==> config.mk <==
export PLATFORM = ihp-sg13g2
export DESIGN_NAME = hack_mem_arbiter
export DESIGN_NICKNAME = d
export VERILOG_FILES = /design/src/rtl/hack_mem_arbiter_pkg.sv /design/src/rtl/hack_mem_arbiter_mux16.sv /design/src/rtl/hack_mem_arbiter.sv
export SDC_FILE = /design/constraint.sdc
export NUM_CORES = 1
export LEC_CHECK = 0
export BUFFER_PORTS_ARGS = -buffer_cell sg13g2_buf_2
export CAP_MARGIN = 15
export CORE_UTILIZATION = 37
export DETAILED_ROUTE_END_ITERATION = 7
export MAX_ROUTING_LAYER = Metal4
export PLACE_DENSITY = 0.9
export SLEW_MARGIN = 0
export SYNTH_ARGS = -nofsm -noshare
export SYNTH_HDL_FRONTEND = slang
export SYNTH_SLANG_ARGS = --single-unit
==> constraint.sdc <==
create_clock -name clk -period 0.95 [get_ports clk]
set_clock_uncertainty 0.1 [all_clocks]
set_input_delay 0.0475 -clock clk [delete_from_list [all_inputs] [get_ports clk]]
set_output_delay 0.0475 -clock clk [all_outputs]
set_load 0.01 [all_outputs]
==> src/rtl/hack_mem_arbiter_pkg.sv <==
// Shared types and constants for the two-requester memory arbiter.
package hack_mem_arbiter_pkg;

  localparam int DATA_W_DEFAULT = 16;

  localparam logic FETCH = 1'b0;
  localparam logic DATA  = 1'b1;

  typedef enum logic [1:0] {
    IDLE   = 2'd0,
    ACCESS = 2'd1,
    RESP   = 2'd2
  } state_t;

  function automatic logic [1:0] onehot(input logic idx);
    return idx ? 2'b10 : 2'b01;
  endfunction

endpackage

==> src/rtl/hack_mem_arbiter_mux16.sv <==
// Two-input word multiplexer used for the shared memory address and write data.
module mux16 #(
  parameter int W = 16
) (
  input  logic         sel,
  input  logic [W-1:0] in0,
  input  logic [W-1:0] in1,
  output logic [W-1:0] out
);

  assign out = sel ? in1 : in0;

endmodule

==> src/rtl/hack_mem_arbiter.sv <==
// Fetch/data arbiter for a single-port memory: IDLE -> ACCESS -> RESP per access.
// Define HACK_ARB_FIXED_PRIO_EN to give the data requester fixed tie priority.
module hack_mem_arbiter
  import hack_mem_arbiter_pkg::*;
#(
  parameter int DATA_W = DATA_W_DEFAULT
) (
  input  logic              clk,
  input  logic              rst_n,
  input  logic              req0,
  input  logic              req1,
  input  logic [DATA_W-1:0] addr0,
  input  logic [DATA_W-1:0] addr1,
  input  logic [DATA_W-1:0] wdata0,
  input  logic [DATA_W-1:0] wdata1,
  input  logic              we0,
  input  logic              we1,
  output logic [1:0]        gnt,
  output logic [1:0]        ack,
  output logic [DATA_W-1:0] rdata,
  output logic              mem_en,
  output logic              mem_we,
  output logic [DATA_W-1:0] mem_addr,
  output logic [DATA_W-1:0] mem_wdata,
  input  logic [DATA_W-1:0] mem_rdata,
  output logic              busy
);

  state_t      state_q, state_d;
  logic        sel_q, sel_d;
  logic [1:0]  gnt_q, gnt_d;
  logic [1:0]  ack_q, ack_d;
  logic        mem_en_q, mem_en_d;
  logic        busy_q, busy_d;
  logic        win;
  logic [DATA_W-1:0] addr_sel;
  logic [DATA_W-1:0] wdata_sel;
  logic        we_sel;
`ifndef HACK_ARB_FIXED_PRIO_EN
  logic        last_q, last_d;
`endif

  always_comb begin
`ifdef HACK_ARB_FIXED_PRIO_EN
    win = req1 ? DATA : FETCH;
`else
    if (req0 && req1) begin
      win = ~last_q;
    end else if (req1) begin
      win = DATA;
    end else begin
      win = FETCH;
    end
`endif
  end

  // Outputs are computed from the next state so they appear registered in the state they describe.
  always_comb begin
    state_d = state_q;
    sel_d   = sel_q;
`ifndef HACK_ARB_FIXED_PRIO_EN
    last_d  = last_q;
`endif
    case (state_q)
      IDLE: begin
        if (req0 || req1) begin
          state_d = ACCESS;
          sel_d   = win;
`ifndef HACK_ARB_FIXED_PRIO_EN
          last_d  = win;
`endif
        end
      end
      ACCESS:  state_d = RESP;
      RESP:    state_d = IDLE;
      default: state_d = IDLE;
    endcase
    gnt_d    = (state_d != IDLE) ? onehot(sel_d) : 2'b00;
    ack_d    = (state_d == RESP) ? onehot(sel_d) : 2'b00;
    mem_en_d = (state_d == ACCESS);
    busy_d   = (state_d != IDLE);
  end

  always_ff @(posedge clk or negedge rst_n) begin
    if (!rst_n) begin
      state_q  <= IDLE;
      sel_q    <= FETCH;
`ifndef HACK_ARB_FIXED_PRIO_EN
      last_q   <= DATA;
`endif
      gnt_q    <= 2'b00;
      ack_q    <= 2'b00;
      mem_en_q <= 1'b0;
      busy_q   <= 1'b0;
    end else begin
      state_q  <= state_d;
      sel_q    <= sel_d;
`ifndef HACK_ARB_FIXED_PRIO_EN
      last_q   <= last_d;
`endif
      gnt_q    <= gnt_d;
      ack_q    <= ack_d;
      mem_en_q <= mem_en_d;
      busy_q   <= busy_d;
    end
  end

  mux16 #(.W(DATA_W)) u_addr_mux (
    .sel (sel_q),
    .in0 (addr0),
    .in1 (addr1),
    .out (addr_sel)
  );

  mux16 #(.W(DATA_W)) u_wdata_mux (
    .sel (sel_q),
    .in0 (wdata0),
    .in1 (wdata1),
    .out (wdata_sel)
  );

  // Requester fields are used live, gated so the memory port reads zero outside ACCESS.
  assign we_sel    = sel_q ? we1 : we0;
  assign mem_en    = mem_en_q;
  assign mem_we    = mem_en_q & we_sel;
  assign mem_addr  = mem_en_q ? addr_sel : '0;
  assign mem_wdata = mem_en_q ? wdata_sel : '0;
  assign rdata     = (ack_q != 2'b00) ? mem_rdata : '0;
  assign gnt       = gnt_q;
  assign ack       = ack_q;
  assign busy      = busy_q;

endmodule

==> out/qor.csv, run 1 <==
stage;metric;value;unit
run_status;outcome;finished with violations;
run_status;failing checks;negative setup slack;
drt;WL/cell;24.7;um
cells_and_area;diode count;0;
sta;Setup WS post-layout;-0.0359;ns
placement;global placement routability congestion;0.741;
critical_path;critical path class;flip-flop to primary output;
cells_and_area;Layout Cell Area excl Fill;3720;um2
floorplan;Core ar.;4900;um2
floorplan;width of the die;107;um
cells_and_area;Layout Nets;409;
cells_and_area;number of fill cells;232;
pwr;VDD IR max;26600;uV
sta;Final setup violation count;4;
synth;synthesized area;1940;um2
clocking;Num CTS Buffers;3;
sta;Pins Over Slew Limit;0;
global_route;first-pass GRT wire length;10400;um
clocking;clock sink count;9;
drt;drt initial violations;56;
synth;Cell variety after synth;18;
placement;Placed Cells;310;
placement;placed wire-length estimate;6400;um
sta;final period utilization;104;%
floorplan;Initial Util;39.6;%
cells_and_area;Area Overhead vs Synth;91.6;%
synth;#FFs+latches synth;9;
synth;register area share after synthesis;22.7;%
pwr;Power, Total;4.17;mW
sta;Slew @ Worst Pin;0.124;ns
critical_path;CP startpoint kind;flip-flop;
floorplan;Site Rows;18;
drt;DRC viols;0;
global_route;Total GRT Usage;11.4;%
synth;largest family of logic cells by synthesized area;simple AND/OR/NAND/NOR gates;
drt;Pre-Repair DR Iteration Count;4;
synth;Syn. warnings;1;
synth;synth top area cells;dfrbpq_1, nand2_1, a21oi_1, buf_16, nor2b_1;
clocking;worst skew pair latency;0.16;ns
drt;drt via density;4.85;
global_route;vias in the first global route;1539;
floorplan;IO Count;141;
critical_path;Worst EP arrival;0.84;ns
cells_and_area;Layout Cells excl Fill;322;
min_path;min-delay worst type;input port to flip-flop;
floorplan;n_taps;0;
floorplan;Die H;107;um
drt;total wire length;7940;um
clocking;H-tree depth;1;
pwr;Leak;113;nW
sta;fmax;1.01;GHz
pwr;PwrDens;1120;nW/um2
global_route;largest net degree at the start of global routing;9;
sta;max-fanout violation count;0;
global_route;initial antenna violation count;0;
critical_path;Crit Path Max Fanout;8;
drt;Final ANT Viol Nets;0;
sta;WHS;0.0258;ns
synth;post-synth top area share;22.7;%
placement;I/O Buffers;140;
synth;mux share of post-synthesis cell area;0;%
sta;unrepaired setup endpoints after global routing;yes;
sta;Final min period;0.986;ns
synth;dominant cell type by area after synthesis;dfrbpq_1;
job;Max-Cap Viols;0;
clocking;maximum buffer depth of the clock tree;2;
global_route;global route overflow;0;
synth;syn nets;245;
clocking;CTS tree;done;
synth;cells after synthesis;159;
synth;Syn Area/Cell;12.2;um2
clocking;root buffer cell;buf_4;
synth;top_reg_cell synth;dfrbpq_1;
sta;Fin. Hold Viols;0;
sta;worst rel slew slack;95.0;%
drt;vias;1561;
placement;DP Area;3080;um2
clocking;clk slew on worst S/H paths;0.04;ns
critical_path;Worst EP required;0.80;ns
floorplan;Die ar.;11500;um2
critical_path;Setup crit end kind;primary output;
synth;post-synthesis xor/xnor area fraction;0;%
cells_and_area;share of cells above drive strength 1;73.0;%
synth;Compound-Gate Fraction of Synth Area;18.2;%
synth;Simple-Gate Fraction of Synth Area;41.0;%
layer usage:
layer	share of wire [%]	up-vias	routed length (um)	GRT usage, %
Metal1	-	847	-	-
Metal3	46	18	3670	13.9
Metal4	2.1	0	166	0
Metal5	0	-	0	-
Metal2	52	696	4110	19.7
kinds of logic (layout without fill, tap and decap cells):
group | Yosys count | in the layout
and+or+nand+nor | 97 | 97
AOI/OAI and AO/OA | 39 | 39
buffers and inverters | 14 | 177
DFF | 9 | 9
area by class of cell:
class	instances	area, um2	share of cell area [%]
clock buffers	3	43.5	1.17
repair buffers	170	1770	47.7
inverters	3	50.8	1.37
clock inverters	1	5.44	0.146
multi-input cells	136	1400	37.7
flip-flops and latches	9	445	12.0
sequential cells by signal (all words and copies together), names as in the netlist:
signal	cells
last_q	1
ack	2
sel_q	1
gnt	2
busy	1
state_q	2
synthesized netlist by cell type (2+ instances only):
library cell / count
o21ai_1: 4
nand2b_1: 3
buf_2: 3
nor3_1: 2
and2_1: 2
nor2_1: 3
nor2_2: 2
buf_16: 4
nor2b_1: 17
nand2_2: 11
buf_8: 4
a21oi_1: 35
nand2_1: 56
dfrbpq_1: 9
critical path, stage by stage, from the launching register on:
cell and delay [ns]:
dfrbpq_2 0.21, buf_8 0.10, buf_8 0.09, nand2_1 0.08, a21oi_2 0.10, buf_2 0.10
where the power goes:
part	internal, mW	switching [mW]
clock	0.119	0.0766
sequential	0.755	0.0803
combinational	1.56	1.58
path summary, 6_finish.rpt:
| check | cells past startpoint | from | slack, ns | end |
|---|---|---|---|---|
| setup / recovery | 5 | sel_q | -0.04 | mem_addr[5] |
| max in group asynchronous | 3 | rst_n | 0.20 | ack[0] |
| hold / removal | 3 | req0 | 0.03 | last_q |
| setup reg to reg | 3 | state_q[0] | 0.15 | gnt[1] |
| min in group asynchronous | 2 | rst_n | 0.36 | state_q[0] |
| hold reg to reg | 2 | last_q | 0.23 | last_q |
cells in the final DEF (no fill, tap or decap):
cell type,instances
a21oi_1,8
a21oi_2,27
and2_1,2
buf_1,9
buf_16,3
buf_2,145
buf_4,7
buf_8,7
dfrbpq_1,7
dfrbpq_2,2
dlygate4sd3_1,2
inv_1,2
inv_16,1
inv_4,1
nand2_1,27
nand2_2,40
nand2b_1,3
nand3_1,1
nor2_1,3
nor2_2,2
nor2b_1,17
nor3_1,2
o21ai_1,4
through the flow:
step | TNS [ns] | util (%) | setup slack (ns)
after floorplan | 0 | - | 0.230
after global placement | 0 | 62.9 | 0.0902
after detailed placement | 0 | 62.9 | 0.0708
after CTS | -0.0575 | 67.5 | -0.0178
after global routing | -1.31 | 75.9 | -0.0857
final | -0.0501 | 75.9 | -0.0359
timing repair:
item,4_1_cts,5_1_grt
resized for setup,29,68
pin swaps,4,23
setup buffers,0,6
gates cloned,0,0
hold buffers,2,0
setup endpoints to repair,35,41
endpoints found under the hold margin,5,0
(Power assumes the default switching activity.)
==> run 2, diff against run 1 <==
- PLACE_DENSITY: 0.9 -> 0.89
- SYNTH_HIERARCHICAL: default -> 1
==> run 2 against run 1 <==
Effect of this change:
- the flow still finishes with violations (negative setup slack)
- critical path depth unchanged
- power is 14% lower
- sequential power grew 2%
- die area rose by 2.1%
- count of clock-buffer cells in the layout unchanged
- largest cell class unchanged
- largest power group unchanged
==> out/qor.csv, run 2 <==
stage;metric;value;unit
synth;#FFs+latches synth;9;
synth;synth top area cells;dfrbpq_1, mux2_1, and2_1, mux2_2, buf_16;
sta;Fin. Hold Viols;0;
global_route;largest net degree at the start of global routing;9;
sta;Final min period;1.04;ns
drt;Pre-Repair DR Iteration Count;4;
min_path;worst hold path stage count;3;
placement;worst slack, placed;0.0445;ns
synth;cells after synthesis;123;
sta;max-fanout violation count;0;
drt;DRC viols;0;
global_route;first-pass GRT wire length;10600;um
critical_path;CP startpoint kind;flip-flop;
cells_and_area;Area Overhead vs Synth;64.9;%
critical_path;Setup crit end kind;primary output;
placement;global placement routability congestion;0.813;
floorplan;width of the die;109;um
floorplan;Core ar.;5240;um2
critical_path;critical path class;flip-flop to primary output;
clocking;maximum buffer depth of the clock tree;2;
critical_path;Crit Path Max Fanout;8;
synth;Cell variety after synth;18;
clocking;clk slew on worst S/H paths;0.04;ns
job;Max-Cap Viols;0;
synth;Syn Area/Cell;16.3;um2
global_route;initial antenna violation count;0;
sta;Final setup violation count;33;
pwr;PwrDens;1080;nW/um2
sta;final period utilization;109;%
synth;post-synth top area share;22.0;%
placement;placed wire-length estimate;6330;um
global_route;vias in the first global route;1365;
critical_path;R2R setup slack;0.18;ns
sta;Slew @ Worst Pin;0.226;ns
critical_path;R2R depth;4;
floorplan;Die ar.;11800;um2
sta;worst rel slew slack;91.0;%
drt;drt initial violations;86;
synth;top-count cell post-synth;and2_1;
clocking;worst skew pair latency;0.16;ns
clocking;CTS tree;done;
floorplan;Die H;109;um
drt;vias;1301;
cells_and_area;most common cell after layout, fill and taps aside;buf_2;
sta;fmax;0.965;GHz
run_status;outcome;finished with violations;
cells_and_area;diode count;0;
floorplan;Site Rows;19;
critical_path;reg2reg end;sel_q;
sta;Pins Over Slew Limit;0;
synth;commonest cells in the netlist;and2_1, mux2_1, nor2b_1;
drt;drt via density;4.66;
cells_and_area;most frequent cells in the layout;buf_2, and2_1, mux2_1;
drt;WL/cell;25.9;um
min_path;min-delay worst type;input port to primary output;
critical_path;Worst EP arrival;0.89;ns
floorplan;IO Count;141;
synth;synthesized area;2000;um2
cells_and_area;Layout Nets;366;
floorplan;Initial Util;38.2;%
synth;register area share after synthesis;22.0;%
synth;syn nets;209;
global_route;global route overflow;0;
placement;I/O Buffers;140;
min_path;hold endpoint;rdata[11];
drt;Final ANT Viol Nets;0;
drt;total wire length;7220;um
synth;top_reg_cell synth;dfrbpq_1;
synth;dominant cell type by area after synthesis;dfrbpq_1;
pwr;Leak;150;nW
floorplan;n_taps;0;
min_path;HP Start;mem_rdata[11];
clocking;clock sink count;9;
sta;unrepaired setup endpoints after global routing;yes;
critical_path;worst reg2reg path startpoint;sel_q;
synth;Syn. warnings;5;
critical_path;Worst EP required;0.80;ns
global_route;Total GRT Usage;11.5;%
run_status;failing checks;negative setup slack;
clocking;Num CTS Buffers;3;
cells_and_area;share of cells above drive strength 1;61.3;%
clocking;H-tree depth;1;
sta;Setup WS post-layout;-0.0868;ns
cells_and_area;fin util;63.0;%
pwr;VDD IR max;16300;uV
clocking;root buffer cell;buf_4;
==> run 2: cell types whose count changed after synthesis, moves of 2 or more <==
cell	previous run	this run
mux2_2	0	12
a21oi_1	35	3
nand2_2	11	0
mux2_1	0	21
and2_1	2	34
buf_2	3	0
o21ai_1	4	1
inv_1	1	3
nand2_1	56	4
==> run 2: cell type report <==
| type | instances | area, um2 |
|---|---|---|
| clock buffer | 3 | 43.5 |
| clock inverter | 1 | 5.44 |
| fill | 289 | 1940 |
| inverter | 3 | 16.3 |
| multi-input combinational | 102 | 1250 |
| sequential | 9 | 445 |
| timing repair buffer | 161 | 1550 |
==> run 2: timing repair <==
action | CTS | global route
hold buffers | 3 | 0
gates cloned | 0 | 0
setup buffers | 3 | 2
endpoints found under the setup margin | 33 | 45
hold endpoints to repair | 4 | 0
pin swaps | 0 | 1
gates resized for setup | 5 | 3
==> run 2: how the worst max path moves through the flow <==
stage / start / end / cells past startpoint
finish: sel_q / mem_wdata[7] / 5
global route: sel_q / mem_wdata[5] / 5
CTS: sel_q / mem_addr[12] / 5
detailed placement: sel_q / mem_addr[15] / 4
global placement: sel_q / mem_addr[15] / 4
floorplan: sel_q / mem_addr[10] / 4
==> run 2: layer usage <==
| metal | up-vias | wire [um] | GRT usage, % |
|---|---|---|---|
| Metal1 | 722 | - | - |
| Metal3 | 8 | 3160 | 12.5 |
| Metal5 | - | 0 | - |
| Metal4 | 0 | 20 | 0 |
| Metal2 | 571 | 4040 | 21.7 |
==> run 2: critical path: stages, from the launching register on <==
cell and delay (ns):
dfrbpq_2 0.22, buf_8 0.10, buf_16 0.08, mux2_1 0.16
and2_1 0.08, buf_2 0.08
==> run 2: power breakdown <==
| group | switching (mW) | total [mW] | internal, mW |
|---|---|---|---|
| sequential | 0.0935 | 0.849 | 0.755 |
| clock | 0.0809 | 0.200 | 0.119 |
| combinational | 1.06 | 2.53 | 1.48 |
==> run 2: cell families (layout without fill, tap and decap cells) <==
kind of cell | count (synthesis) | in the layout | share of synthesized area [%]
buffers and inverters | 12 | 168 | 15.8
flip-flops | 9 | 9 | 22.0
AO/OA/AOI/OAI | 4 | 4 | 1.81
multiplexers | 33 | 33 | 31.0
AND/OR/NAND/NOR | 65 | 65 | 29.4
==> run 2: through the flow <==
step	setup TNS [ns]	instances	power [mW]	cell area (um2)	hold slack [ns]
after detailed placement	0	268	3.24	3130	0.113
after global placement	0	268	3.21	3130	0.113
after floorplan	0	123	2.71	2000	0.0445
after global routing	-3.19	279	3.84	3300	0.199
final	-1.61	279	3.58	3300	0.195
after CTS	-1.52	278	3.56	3290	0.195
